## config.mk

```make
export PLATFORM = asap7
export DESIGN_NAME = uart_tx_framer_flat
export DESIGN_NICKNAME = d
export VERILOG_FILES = /design/src/rtl/uart_pkg.sv /design/src/rtl/uart_tx_framer_if.sv /design/src/rtl/uart_baud_counter.sv /design/src/rtl/uart_tx_framer.sv /design/src/flat_wrapper.sv
export SDC_FILE = /design/constraint.sdc
export NUM_CORES = 1
export LEC_CHECK = 0
export ABC_AREA = 0
export BUFFER_PORTS_ARGS = -buffer_cell BUFx2_ASAP7_75t_R
export CORE_ASPECT_RATIO = 1.1
export CORE_UTILIZATION = 59
export CORNER = TC
export CTS_CLUSTER_SIZE = 8
export DETAILED_ROUTE_END_ITERATION = 6
export PLACE_DENSITY = 0.81
export SETUP_SLACK_MARGIN = 50.0
export SLEW_MARGIN = 20
export SYNTH_ARGS = -nofsm -noshare
export SYNTH_HDL_FRONTEND = slang
export SYNTH_SLANG_ARGS = --single-unit
```

## constraint.sdc

```tcl
# times in ps, capacitances in fF
create_clock -name clk -period 300 [get_ports clk]
set_clock_uncertainty 5 [all_clocks]
set_input_delay 15 -clock clk [delete_from_list [all_inputs] [get_ports clk]]
set_output_delay 15 -clock clk [all_outputs]
set_load 2 [all_outputs]
```

## src/rtl/uart_pkg.sv

```systemverilog
// Shared UART definitions: transmitter state encoding and serial line levels.
package uart_pkg;

   typedef enum logic [2:0] {
      IDLE   = 3'd0,
      START  = 3'd1,
      DATA   = 3'd2,
      PARITY = 3'd3,
      STOP   = 3'd4
   } state_t;

   localparam logic IDLE_LEVEL  = 1'b1;
   localparam logic START_LEVEL = 1'b0;
   localparam logic STOP_LEVEL  = 1'b1;

endpackage

```

## src/rtl/uart_tx_framer_if.sv

```systemverilog
// Word-in / serial-out bundle between the synchronizer side and the UART framer.
interface uart_tx_framer_if #(
   parameter int DATA_WIDTH = 8
);

   logic                  data_valid;
   logic [DATA_WIDTH-1:0] data;
   logic                  parity_enable;
   logic                  parity_type;
   logic                  serial_out;
   logic                  busy;
   logic                  overrun;

   modport master (
      output data_valid,
      output data,
      output parity_enable,
      output parity_type,
      input  serial_out,
      input  busy,
      input  overrun
   );

   modport slave (
      input  data_valid,
      input  data,
      input  parity_enable,
      input  parity_type,
      output serial_out,
      output busy,
      output overrun
   );

endinterface

```

## src/rtl/uart_baud_counter.sv

```systemverilog
// Bit-period timer: counts 0..CLKS_PER_BIT-1 while enabled and flags the last count.
module uart_baud_counter #(
   parameter int CLKS_PER_BIT = 4
) (
   input  logic clk,
   input  logic reset,
   input  logic enable,
   input  logic restart,
   output logic bit_done
);

   localparam int CNT_W = (CLKS_PER_BIT > 1) ? $clog2(CLKS_PER_BIT) : 1;
   localparam logic [CNT_W-1:0] LAST_COUNT = CNT_W'(CLKS_PER_BIT - 1);

   logic [CNT_W-1:0] count;

   assign bit_done = enable && (count == LAST_COUNT);

   always_ff @(posedge clk or posedge reset) begin
      if (reset) begin
         count <= '0;
      end else if (restart) begin
         count <= '0;
      end else if (enable) begin
         if (bit_done) begin
            count <= '0;
         end else begin
            count <= count + 1'b1;
         end
      end
   end

endmodule

```

## src/rtl/uart_tx_framer.sv

```systemverilog
// UART transmit framer: one-word pending buffer behind the frame in flight,
// start + data (LSB first) + optional parity + stop, with overrun reporting.
module uart_tx_framer
   import uart_pkg::*;
#(
   parameter int DATA_WIDTH   = 8,
   parameter int CLKS_PER_BIT = 4
) (
   input logic              clk,
   input logic              reset,
   uart_tx_framer_if.slave  bus
);

   localparam int IDX_W = (DATA_WIDTH > 1) ? $clog2(DATA_WIDTH) : 1;
   localparam logic [IDX_W-1:0] LAST_IDX = IDX_W'(DATA_WIDTH - 1);

   state_t                state;
   state_t                state_next;
   logic [DATA_WIDTH-1:0] shift_reg;
   logic [DATA_WIDTH-1:0] shift_next;
   logic [IDX_W-1:0]      bit_idx;
   logic [IDX_W-1:0]      bit_idx_next;
   logic                  par_en;
   logic                  par_en_next;
   logic                  par_bit;
   logic                  par_bit_next;

   logic                  pend_valid;
   logic                  pend_valid_next;
   logic [DATA_WIDTH-1:0] pend_data;
   logic [DATA_WIDTH-1:0] pend_data_next;
   logic                  pend_par_en;
   logic                  pend_par_en_next;
   logic                  pend_par_bit;
   logic                  pend_par_bit_next;

   logic                  load_pend;
   logic                  load_in;
   logic                  drop;
   logic                  line_next;
   logic                  serial_q;
   logic                  overrun_q;
   logic                  bit_done;
   logic                  in_par_bit;

   // Parity is resolved at acceptance so later config changes cannot reach the frame.
   assign in_par_bit = (^bus.data) ^ bus.parity_type;

   uart_baud_counter #(
      .CLKS_PER_BIT (CLKS_PER_BIT)
   ) u_baud (
      .clk      (clk),
      .reset    (reset),
      .enable   (state != IDLE),
      .restart  (state == IDLE),
      .bit_done (bit_done)
   );

   always_comb begin
      state_next        = state;
      shift_next        = shift_reg;
      bit_idx_next      = bit_idx;
      par_en_next       = par_en;
      par_bit_next      = par_bit;
      pend_valid_next   = pend_valid;
      pend_data_next    = pend_data;
      pend_par_en_next  = pend_par_en;
      pend_par_bit_next = pend_par_bit;
      load_pend         = 1'b0;
      load_in           = 1'b0;
      drop              = 1'b0;
      line_next         = IDLE_LEVEL;

      case (state)
         IDLE: begin
            if (pend_valid) begin
               load_pend = 1'b1;
            end else if (bus.data_valid) begin
               load_in = 1'b1;
            end
         end
         START: begin
            if (bit_done) begin
               state_next   = DATA;
               bit_idx_next = '0;
            end
         end
         DATA: begin
            if (bit_done) begin
               shift_next = shift_reg >> 1;
               if (bit_idx == LAST_IDX) begin
                  state_next = par_en ? PARITY : STOP;
               end else begin
                  bit_idx_next = bit_idx + 1'b1;
               end
            end
         end
         PARITY: begin
            if (bit_done) begin
               state_next = STOP;
            end
         end
         STOP: begin
            if (bit_done) begin
               if (pend_valid) begin
                  load_pend = 1'b1;
               end else if (bus.data_valid) begin
                  load_in = 1'b1;
               end else begin
                  state_next = IDLE;
               end
            end
         end
         default: begin
            state_next = IDLE;
         end
      endcase

      if (load_pend) begin
         state_next      = START;
         shift_next      = pend_data;
         par_en_next     = pend_par_en;
         par_bit_next    = pend_par_bit;
         pend_valid_next = 1'b0;
      end

      if (load_in) begin
         state_next   = START;
         shift_next   = bus.data;
         par_en_next  = bus.parity_enable;
         par_bit_next = in_par_bit;
      end

      // A word arriving while the slot is being drained takes that slot.
      if (bus.data_valid && !load_in) begin
         if (!pend_valid || load_pend) begin
            pend_valid_next   = 1'b1;
            pend_data_next    = bus.data;
            pend_par_en_next  = bus.parity_enable;
            pend_par_bit_next = in_par_bit;
         end else begin
            drop = 1'b1;
         end
      end

      case (state_next)
         IDLE:    line_next = IDLE_LEVEL;
         START:   line_next = START_LEVEL;
         DATA:    line_next = shift_next[0];
         PARITY:  line_next = par_bit_next;
         STOP:    line_next = STOP_LEVEL;
         default: line_next = IDLE_LEVEL;
      endcase
   end

   always_ff @(posedge clk or posedge reset) begin
      if (reset) begin
         state      <= IDLE;
         bit_idx    <= '0;
         pend_valid <= 1'b0;
         serial_q   <= IDLE_LEVEL;
         overrun_q  <= 1'b0;
      end else begin
         state      <= state_next;
         bit_idx    <= bit_idx_next;
         pend_valid <= pend_valid_next;
         serial_q   <= line_next;
         overrun_q  <= drop;
      end
   end

   always_ff @(posedge clk) begin
      shift_reg    <= shift_next;
      par_en       <= par_en_next;
      par_bit      <= par_bit_next;
      pend_data    <= pend_data_next;
      pend_par_en  <= pend_par_en_next;
      pend_par_bit <= pend_par_bit_next;
   end

   assign bus.serial_out = serial_q;
   assign bus.busy       = (state != IDLE) | pend_valid;
   assign bus.overrun    = overrun_q;

endmodule

```

## src/flat_wrapper.sv

```systemverilog
// flat-port wrapper written by rule: the top's interface ports become plain ports
module uart_tx_framer_flat import uart_pkg::*;
#(
   parameter int DATA_WIDTH   = 8,
   parameter int CLKS_PER_BIT = 4
)
  (clk, reset, bus_data_valid, bus_data, bus_parity_enable, bus_parity_type, bus_serial_out, bus_busy, bus_overrun);
  uart_tx_framer_if #(.DATA_WIDTH(DATA_WIDTH)) bus_i ();
  input logic clk;
  input logic reset;
  input wire logic [$bits(bus_i.data_valid)-1:0] bus_data_valid;
  input wire logic [$bits(bus_i.data)-1:0] bus_data;
  input wire logic [$bits(bus_i.parity_enable)-1:0] bus_parity_enable;
  input wire logic [$bits(bus_i.parity_type)-1:0] bus_parity_type;
  output wire logic [$bits(bus_i.serial_out)-1:0] bus_serial_out;
  output wire logic [$bits(bus_i.busy)-1:0] bus_busy;
  output wire logic [$bits(bus_i.overrun)-1:0] bus_overrun;
  assign bus_i.data_valid = bus_data_valid;
  assign bus_i.data = bus_data;
  assign bus_i.parity_enable = bus_parity_enable;
  assign bus_i.parity_type = bus_parity_type;
  assign bus_serial_out = bus_i.serial_out;
  assign bus_busy = bus_i.busy;
  assign bus_overrun = bus_i.overrun;
  uart_tx_framer #(.DATA_WIDTH(DATA_WIDTH), .CLKS_PER_BIT(CLKS_PER_BIT)) u_core (.clk(clk), .reset(reset), .bus(bus_i));
endmodule
```

==> impl_results.md, run 1 <==
- Area leader, netlist: DFFHQNx1
- Setup TNS: 0 ps
- Max H-tree Level: 2
- M3 WL: roughly 290 um
- Max cap viols: 0
- Critical Path End Type: register
- Highest Signal Layer: M5
- Clock-pin slew on the worst setup and hold paths: between 20 and 30 ps
- Finished Layout Cells: 297
- M4 wire length: between 30 and 40 um
- Maximum vdd drop: just over 0.002 V
- Worst R2R Path Depth: 7
- GRT Overall Usage: around a tenth
- Ant diodes: 0
- Avg WL per Cell: 1.68 um
- Vias in the first global route: approximately 1.8k
- Nets: roughly 260
- Syn_area_per_cell: roughly 0.14 sq um
- Worst-Margin Slew: roughly 98 ps
- Initial drt markers: 26
- Effective utilization at floorplan: about 61%
- Clock Sink Count: 31
- Worst R2R End: u_core.bus.serial_out
- Setup crit start: u_core.pend_valid
- Drt pass-1 iters: 2
- Crit path kind: reg -> reg
- Routed via count: around 1.8k
- Global placer's final weighted congestion: between 0.4 and 0.5
- R2R Setup Slk: approximately 21 ps
- First-pass GRT wire length: ~800 um
- Leak pwr: 32.8 nW
- Placeable core area: 38.8 sq um
- Yosys top cell area share: 24.7%
- DIE HEIGHT: between 8 and 9 um
- Layout cell share with drive strength beyond 1: 47.8%
- Setup Viol. Count Final: 0
- Post-DP HPWL: between 300 and 400 um
- Critical R2R Launch: u_core.pend_valid
- Fin. max-slew vios: 0
- Placed cells: about 240
- CP required: 342 ps
- Setup ws final: approximately 21 ps
- Distinct cell type count after synthesis: 33
- CTS max path bufs: 2
- Final hold vios: 0
- CP Max Fanout: 10
- Status: finished clean
- Synth warnings: 1
- Wl on M2: 158 um
- F_max: approximately 3.6 GHz
- Seq/Total Area, Yosys: 42.3%
- DP Area: roughly 26 sq um
- I/O pins: 16
- Die Footprint: between 60 and 70 sq um
- CP startpoint kind: register
- Grt ovf: 0
- Final period util: 93.0%
- Arr. time, crit path: roughly 320 ps
- HP Class: in -> reg
- CTS tree: built
- DIE WIDTH: about 8 um
- PD cells: around 8000 nW/um^2
- RSZ-0062 raised after global routing: yes
- CTS buffer count: 5
- Mapped Area: between 20 and 25 sq um
- Worst skew pair latency: approximately 50 ps
- Root Buffer: BUFx2
- Final Power: 0.254 mW
- Synthesized instance count: 174
- Post-route DRC: 0
- Slew margin rel.: between 60 and 70%
- Port buffer count: 15
- Synth-to-Final Area Change: 34.1%
- Rows: 24
- Detailed-route wire length: approximately 500 um
- Crit path to: u_core.bus.serial_out
- Vias/cell: just over 6
- Fin area: ~32 sq um
- Ranking of synthesized cells by area: DFFHQNx1, DFFASRHQNx1, AO21x1
- Post-DRT Antenna Nets: 0
- Setup WS pre-CTS: 12.4 ps
- Final Core Density: between 80% and 90%
- Final Critical Period: 279 ps
- #FFs+latches synth: 31
- Min Hold Slack: just over 2 ps
- Pin count of the biggest net entering global routing: 12
[where the power goes]
| part | internal [mW] | switching, mW |
|---|---|---|
| logic | 0.0289 | 0.0205 |
| registers | 0.127 | 0.00837 |
| clock network | 0.0276 | 0.0424 |
| total | 0.183 | 0.0713 |
[cell families (layout without fill, tap and decap cells)]
| kind of cell | Yosys count | after routing | synth area share, % |
|---|---|---|---|
| AO/OA/AOI/OAI | 51 | 52 | 24.1 |
| AND/OR/NAND/NOR | 48 | 48 | 18.4 |
| buffers and inverters | 33 | 97 | 8.21 |
| flip-flops | 31 | 31 | 42.3 |
| XOR/XNOR | 9 | 9 | 6.17 |
| adder cells (fa/ha/maj) | 1 | 1 | 0.556 |
| other | 1 | 11 | 0.185 |
[cell usage in the layout, fill, tap and decap left out, drive strengths merged, types with 3 or more instances in the layout]
cell type / synthesis / final
AND2: 9 / 9
AND3: 7 / 7
AO21: 18 / 18
AO221: 6 / 6
BUF: 9 / 72
DFFASRHQN: 11 / 11
DFFHQN: 20 / 20
INV: 24 / 25
NAND2: 9 / 9
NOR2: 12 / 12
OA21: 13 / 14
OAI22: 4 / 4
OR2: 3 / 3
OR3: 3 / 3
TIEHI: 1 / 11
XNOR2: 7 / 7
[critical path: stages, from the launching register on]
cell,delay (ps)
DFFASRHQNx1,69
BUFx3,25
AND4x1,30
OA21x2,38
AO21x1,25
AOI21x1,13
AO221x1,32
OA211x2,38
[how the worst min path moves through the flow]
stage                              start                      to  cells past startpoint
final                        bus_data[7]     u_core.shift_reg[7]                      3
after detailed placement           reset  u_core.u_baud.count[0]                      2
after CTS                    bus_data[1]     u_core.pend_data[1]                      3
after global placement             reset      u_core.bus.overrun                      2
after floorplan                    reset       u_core.bit_idx[0]                      1
after global routing      bus_data_valid      u_core.bus.overrun                      3
[cells in the mapped netlist]
cell and count:
AOI22x1 1, AOI21x1 1, OA22x2 1, XNOR2x1 1
INVx1 24, AO222x2 1, NOR2x1 12, AO21x1 18
AO221x1 6, MAJx2 1, BUFx3 1, OR3x1 3
BUFx6f 3, AOI211x1 1, AND3x1 7, BUFx2 5
OR2x2 3, AND2x4 1, XNOR2x2 6, OA211x2 2
AO32x1 1, OR4x1 2, DFFHQNx1 20, OAI22x1 4
DFFASRHQNx1 11, TIEHIx1 1, OA21x2 13, AND5x1 1
XOR2x2 2, NAND2x1 9, AND2x2 8, OAI21x1 2
AND4x1 2
[per-layer routing]
layer / GRT usage [%] / vias to the layer above
M2: 16.6 / 996
M5: 2.76 / 0
M6: 0 / 0
M4: 3.23 / 19
M3: 22.2 / 97
M1: - / 724
M7: 0 / -
[final cells by class]
class,instances,area [sq um]
clock buffers,7,0.554
clock inverters,1,0.0729
fillers,179,7.17
inverters,24,1.14
multi-input cells,110,12.2
flip-flops and latches,31,10.0
well taps,48,1.40
tie cells,11,0.481
repair buffers,65,5.86
[timing repair]
item                                   4_1_cts  5_1_grt
gates resized for setup                     18        4
hold buffers                                16        2
cloned                                       2        0
setup buffers                               24        1
pin swaps                                   14        7
endpoints found under the hold margin       28        2
setup endpoints to repair                   23       23
Note: power is estimated with default switching activity, not from simulation.
==> run 2, diff against run 1 <==
--- a/config.mk
+++ b/config.mk
@@ -8,11 +8,11 @@
 export ABC_AREA = 0
 export BUFFER_PORTS_ARGS = -buffer_cell BUFx2_ASAP7_75t_R
 export CORE_ASPECT_RATIO = 1.1
-export CORE_UTILIZATION = 59
+export CORE_UTILIZATION = 63
 export CORNER = TC
 export CTS_CLUSTER_SIZE = 8
 export DETAILED_ROUTE_END_ITERATION = 6
-export PLACE_DENSITY = 0.81
+export PLACE_DENSITY = 0.85
 export SETUP_SLACK_MARGIN = 50.0
 export SLEW_MARGIN = 20
 export SYNTH_ARGS = -nofsm -noshare
==> constraint.sdc (replaced) <==
# times in ps, capacitances in fF
create_clock -name clk -period 350 [get_ports clk]
set_clock_uncertainty 5 [all_clocks]
set_input_delay 17.5 -clock clk [delete_from_list [all_inputs] [get_ports clk]]
set_output_delay 17.5 -clock clk [all_outputs]
set_load 2 [all_outputs]
==> impl_results.md, run 2 (synthesized netlist as in run 1, its figures left out) <==
- Global placer's final weighted congestion: 0.517 (+6.5%)
- Vias/cell: 6.22 (+0.58%)
- Worst R2R Path Depth: 6 (-1)
- CP required: 382 ps (+39 ps)
- Post-DP HPWL: 296 um (-1.8%)
- Final Critical Period: 293 ps (+14.4 ps)
- Setup WS pre-CTS: 47.8 ps (+35.4 ps)
- DIE WIDTH: 7.84 um (-2.4%)
- CTS max path bufs: 2 (unchanged)
- Max cap viols: 0 (unchanged)
- Port buffer count: 15 (unchanged)
- DP Area: 25.8 sq um (-2.0%)
- Worst skew pair latency: 50 ps (about the same)
- CTS tree: built
- I/O pins: 16 (unchanged)
- Nets: 229 (-12%)
- Sequential cell area in the final layout: 10.0 sq um (unchanged)
- Pin count of the biggest net entering global routing: 15 (+3)
- Slew margin rel.: 70.3% (+0.96 points)
- Root Buffer: BUFx2
- Effective utilization at floorplan: 65.8% (+5.0 points)
- HP Class: in -> reg
- Maximum vdd drop: 0.00535 V (+160%)
- Layout cell share with drive strength beyond 1: 37.0% (-11 points)
- RSZ-0062 raised after global routing: no
- Drt pass-1 iters: 4 (+2)
- Worst R2R End: u_core.shift_reg[5]
- Fin area: 27.6 sq um (-13%)
- Hold path startpoint: bus_data[3]
- Detailed-route wire length: 404 um (-19%)
- Grt ovf: 0 (unchanged)
- Setup ws final: 56.7 ps (+35.6 ps)
- CP Max Fanout: 7 (-3)
- First-pass GRT wire length: 684 um (-16%)
- Most common cell after layout, fill and taps aside: BUFx2
- F_max: 3.41 GHz (-4.9%)
- Fillers: 177 (-1.1%)
- Hold path cells: 3 (unchanged)
- Worst-Margin Slew: 95.1 ps (-3.08 ps)
- Vias in the first global route: 1616 (-11%)
- CP startpoint kind: register
- Max H-tree Level: 2 (unchanged)
- Arr. time, crit path: 325 ps (+4 ps)
- Setup TNS: 0 ps (unchanged)
- Post-route DRC: 0 (unchanged)
- Clock-pin slew on the worst setup and hold paths: 30 ps (about the same)
- Placeable core area: 35.9 sq um (-7.6%)
- Synth-to-Final Area Change: 16.8%
- GRT Overall Usage: 8.36% (-0.96 points)
- Avg WL per Cell: 1.54 um (-8.0%)
- Ant diodes: 0 (unchanged)
- Fin. max-slew vios: 0 (unchanged)
- Clock Sink Count: 31 (unchanged)
- CTS buffer count: 5 (unchanged)
- Most frequent cells in the layout: BUFx2, INVx1, DFFHQNx1
- Leak pwr: 23.2 nW (-29%)
- Hold EP: u_core.pend_data[3]
- R2R Setup Slk: 57 ps (+36 ps)
- Critical R2R Launch: u_core.u_baud.count[0]
- PD cells: 7580 nW/um^2 (-5.7%)
- Multi-input logic area: 11.6 sq um (-4.2%)
- Post-DRT Antenna Nets: 0 (unchanged)
- Setup Viol. Count Final: 0 (unchanged)
- Critical Path End Type: register
- Rows: 23 (-4.2%)
- Routed via count: 1629 (-11%)
- DIE HEIGHT: 8.42 um (-2.5%)
- Crit path kind: reg -> reg
- Die Footprint: 66.0 sq um (-4.8%)
- Final period util: 83.8% (-9.2 points)
- Status: finished clean
- Final hold vios: 0 (unchanged)
- Initial drt markers: 39 (+50%)
[run 2: worst max-delay path by stage]
| stage | startpoint | endpoint | slack, ps |
|---|---|---|---|
| after global routing | u_core.u_baud.count[0] | u_core.shift_reg[5] | 50 |
| final | u_core.u_baud.count[0] | u_core.shift_reg[5] | 57 |
| after detailed placement | u_core.state[0] | u_core.shift_reg[5] | 48 |
| after floorplan | u_core.state[0] | u_core.bus.serial_out | 72 |
| after global placement | u_core.state[0] | u_core.shift_reg[5] | 57 |
| after CTS | u_core.state[1] | u_core.bus.serial_out | 51 |
[run 2: power breakdown]
group	switching, mW	total (mW)	internal (mW)	leakage [nW]
sequential	0.00728	0.116	0.109	6.41
clock	0.0329	0.0530	0.0201	0.477
combinational	0.0160	0.0400	0.0240	16.3
[run 2: final cells by class]
cell class	instances	area share (%)
Multi-Input combinational cell	109	42.2
Sequential cell	31	36.3
Timing Repair Buffer	34	9.25
Tap cell	46	4.86
Inverter	24	3.81
Clock buffer	7	1.85
Tie cell	11	1.74
[run 2: per-layer routing]
metal,vias to the layer above,track usage (%),routed length [um]
M2,866,15.6,133
M4,16,2.65,31
M5,0,3.86,15
M3,91,18.5,224
M7,-,0,0
M6,0,0,0
M1,656,-,-
[run 2: critical path, stage by stage, from the launching register on]
cell and delay (ps):
DFFASRHQNx1 77, OR2x2 38, OR4x2 59, BUFx3 30, AND2x2 31, NAND2x1 14
OA21x2 23
[run 2: repair_timing]
action,4_1_cts,5_1_grt
setup buffers,1,2
pin swaps,0,1
hold buffers,13,1
gates resized for setup,0,1
cloned,0,0
endpoints found under the hold margin,25,1
setup endpoints to repair,2,3
[run 2: through the flow]
step	util, %	power (mW)	instances	hold slack (ps)
2_1_floorplan	-	0.149	184	14.7
3_3_place_gp	71.8	0.156	238	36.7
3_5_place_dp	71.8	0.156	238	37.8
4_1_cts	76.1	0.209	259	0.193
5_1_grt	76.9	0.214	262	0.241
6_report	76.9	0.209	262	2.86
==> run 3, diff against run 2 <==
--- a/config.mk
+++ b/config.mk
@@ -5,14 +5,14 @@
 export SDC_FILE = /design/constraint.sdc
 export NUM_CORES = 1
 export LEC_CHECK = 0
-export ABC_AREA = 0
+export ABC_AREA = 1
 export BUFFER_PORTS_ARGS = -buffer_cell BUFx2_ASAP7_75t_R
 export CORE_ASPECT_RATIO = 1.1
-export CORE_UTILIZATION = 63
+export CORE_UTILIZATION = 60
 export CORNER = TC
 export CTS_CLUSTER_SIZE = 8
 export DETAILED_ROUTE_END_ITERATION = 6
-export PLACE_DENSITY = 0.85
+export PLACE_DENSITY = 0.81
 export SETUP_SLACK_MARGIN = 50.0
 export SLEW_MARGIN = 20
 export SYNTH_ARGS = -nofsm -noshare
==> constraint.sdc (replaced) <==
# times in ps, capacitances in fF
create_clock -name clk -period 282 [get_ports clk]
set_clock_uncertainty 5 [all_clocks]
set_input_delay 14.1 -clock clk [delete_from_list [all_inputs] [get_ports clk]]
set_output_delay 14.1 -clock clk [all_outputs]
set_load 2 [all_outputs]
==> impl_results.md, run 3 <==
- Ranking of synthesized cells by area: DFFHQNx1, DFFASRHQNx1, NOR2x1
- Nets: 290 (+27%)
- Vias in the first global route: 2011 (+24%)
- Effective utilization at floorplan: 62.8% (-3.0 points)
- Routed via count: 1983 (+22%)
- Setup TNS: 0 ps (unchanged)
- Rows: 25 (+8.7%)
- Final period util: 93.7% (+9.9 points)
- Vias/cell: 6.05 (-2.8%)
- Synthesized instance count: 203 (+17%)
- Grt ovf: 0 (unchanged)
- CTS max path bufs: 2 (unchanged)
- Synth-to-Final Area Change: 28.6%
- Initial drt markers: 24 (-38%)
- Layout cell share with drive strength beyond 1: 46.8% (+9.7 points)
- CP required: 326 ps (-56 ps)
- PD cells: 8320 nW/um^2 (+9.8%)
- Post-DP HPWL: 342 um (+16%)
- Distinct cell type count after synthesis: 32 (-3.0%)
- Clock Sink Count: 31 (unchanged)
- Worst skew pair latency: 52 ps (about the same)
- Clock-pin slew on the worst setup and hold paths: 32 ps (+3 ps)
- #FFs+latches synth: 31 (unchanged)
- Setup Viol. Count Final: 0 (unchanged)
- CP startpoint kind: register
- CTS buffer count: 5 (unchanged)
- Post-route DRC: 0 (unchanged)
- Worst-Margin Slew: 98.6 ps (+3.57 ps)
- Fin. max-slew vios: 0 (unchanged)
- Syn_area_per_cell: 0.133 sq um (-1.9%)
- Most frequent cell after synthesis: INVx1
- Yosys top cell area share: 21.6% (-3.1 points)
- Post-DRT Antenna Nets: 0 (unchanged)
- DIE HEIGHT: 9.04 um (+7.3%)
- CTS tree: built
- Sequential cell area in the final layout: 10.0 sq um (unchanged)
- Maximum vdd drop: 0.00202 V (-62%)
- Commonest cells in the netlist: INVx1, DFFHQNx1, NOR2x1, NAND2x1, AO21x1
- Max H-tree Level: 2 (unchanged)
- Crit path kind: reg -> reg
- GRT Overall Usage: 9.39% (+1.0 points)
- F_max: 3.78 GHz (+11%)
- Slew margin rel.: 69.2% (-1.1 points)
- First-pass GRT wire length: 878 um (+28%)
- Setup ws final: 17.7 ps (-39.0 ps)
- Final hold vios: 0 (unchanged)
- RSZ-0062 raised after global routing: yes
- Pin count of the biggest net entering global routing: 12 (-3)
- Leak pwr: 33.6 nW (+45%)
- Synth warnings: 1 (unchanged)
- Port buffer count: 15 (unchanged)
- Drt pass-1 iters: 4 (unchanged)
- Global placer's final weighted congestion: 0.517 (unchanged)
- Final Critical Period: 264 ps (-29.0 ps)
- I/O pins: 16 (unchanged)
- Avg WL per Cell: 1.58 um (+2.4%)
- Mapped Area: 27.0 sq um (+14%)
- Setup WS pre-CTS: 5.75 ps (-42.0 ps)
- Critical Path End Type: register
- CP Max Fanout: 5 (-2)
- Most common cell after layout, fill and taps aside: BUFx2
- Ant diodes: 0 (unchanged)
- HP Class: in -> async
- Detailed-route wire length: 518 um (+28%)
- Status: finished clean
- Die Footprint: 75.9 sq um (+15%)
- Placeable core area: 43.0 sq um (+20%)
- Max cap viols: 0 (unchanged)
- Most frequent cells in the layout: BUFx2, INVx1, BUFx3
- Area leader, netlist: DFFHQNx1
- FFs w/ async S/R, synth: 35.5% (unchanged)
- DIE WIDTH: 8.40 um (+7.2%)
- Multi-input logic area: 15.6 sq um (+34%)
- Root Buffer: BUFx2
- Post-synth top flop: DFFHQNx1
- Seq/Total Area, Yosys: 37.0% (-5.3 points)
- Fillers: 191 (+7.9%)
- Arr. time, crit path: 308 ps (-17 ps)
==> run 3: worst paths after layout <==
check / startpoint / end / slack [ps] / cells past startpoint
setup / recovery: u_core.state[0] / u_core.pend_data[5] / 18 / 7
hold / removal: reset / u_core.u_baud.count[1] / 6 / 4
setup reg to reg: u_core.state[0] / u_core.pend_data[5] / 18 / 7
hold reg to reg: u_core.shift_reg[6] / u_core.shift_reg[6] / 46 / 1
max in group asynchronous: reset / u_core.bus.serial_out / 209 / 4
min in group clk: bus_data[7] / u_core.pend_data[7] / 7 / 3
==> run 3: cells by family after synthesis <==
kind of cell	share of synthesized area (%)
AOI/OAI and AO/OA	26.3
xor gates and xnor gates	4.15
buffers and inverters	8.41
DFF	37.0
other	0.162
and+or+nand+nor	24.0
==> run 3: critical path, stage by stage, from the launching register on <==
cell,delay (ps)
DFFASRHQNx1,83
NAND2x2,29
INVx2,13
AND3x2,26
NAND2x2,25
AND3x4,39
NOR2x1,14
AO21x2,27
==> run 3: cell type report <==
type                    instances  area share, %
repair buffers                 60           14.1
clock buffers                   7           2.14
well taps                      50           4.19
clock inverters                 1          0.210
tie cells                      11           1.38
flip-flops and latches         31           28.8
inverters                      30           4.36
multi-input cells             138           44.8
==> run 3: what timing repair did <==
| action | 4_1_cts | 5_1_grt |
|---|---|---|
| gates resized for setup | 12 | 5 |
| setup buffers | 15 | 0 |
| gates cloned | 3 | 0 |
| endpoints found under the hold margin | 29 | 2 |
| pin swaps | 15 | 6 |
| setup endpoints to repair | 28 | 28 |
| hold buffers | 19 | 2 |
==> run 3: per-stage QoR <==
step,power (mW),hold WS [ps],cell area [sq um],cells,utilization (%)
global route,0.297,4.92,34.8,328,80.8
CTS,0.289,0.526,34.4,326,79.9
finish,0.289,6.47,34.8,328,80.8
floorplan,0.187,11.3,27.7,213,-
detailed placement,0.196,34.1,30.1,281,70.0
global placement,0.195,33.9,30.1,281,70.0
==> run 3: report_power, final <==
group	total, mW	switching, mW	leakage, nW	internal, mW
logic	0.0565	0.0267	26.3	0.0298
clock network	0.0913	0.0453	0.964	0.0460
registers	0.141	0.00924	6.43	0.132
==> run 3: metal layers <==
| metal | global-route usage (%) | share of wire (%) | wire [um] |
|---|---|---|---|
| M7 | 0 | 0 | 0 |
| M6 | 0 | 0 | 0 |
| M5 | 3.10 | 3.1 | 16 |
| M4 | 2.64 | 6.0 | 31 |
| M3 | 21.8 | 57 | 295 |
| M2 | 17.6 | 34 | 174 |
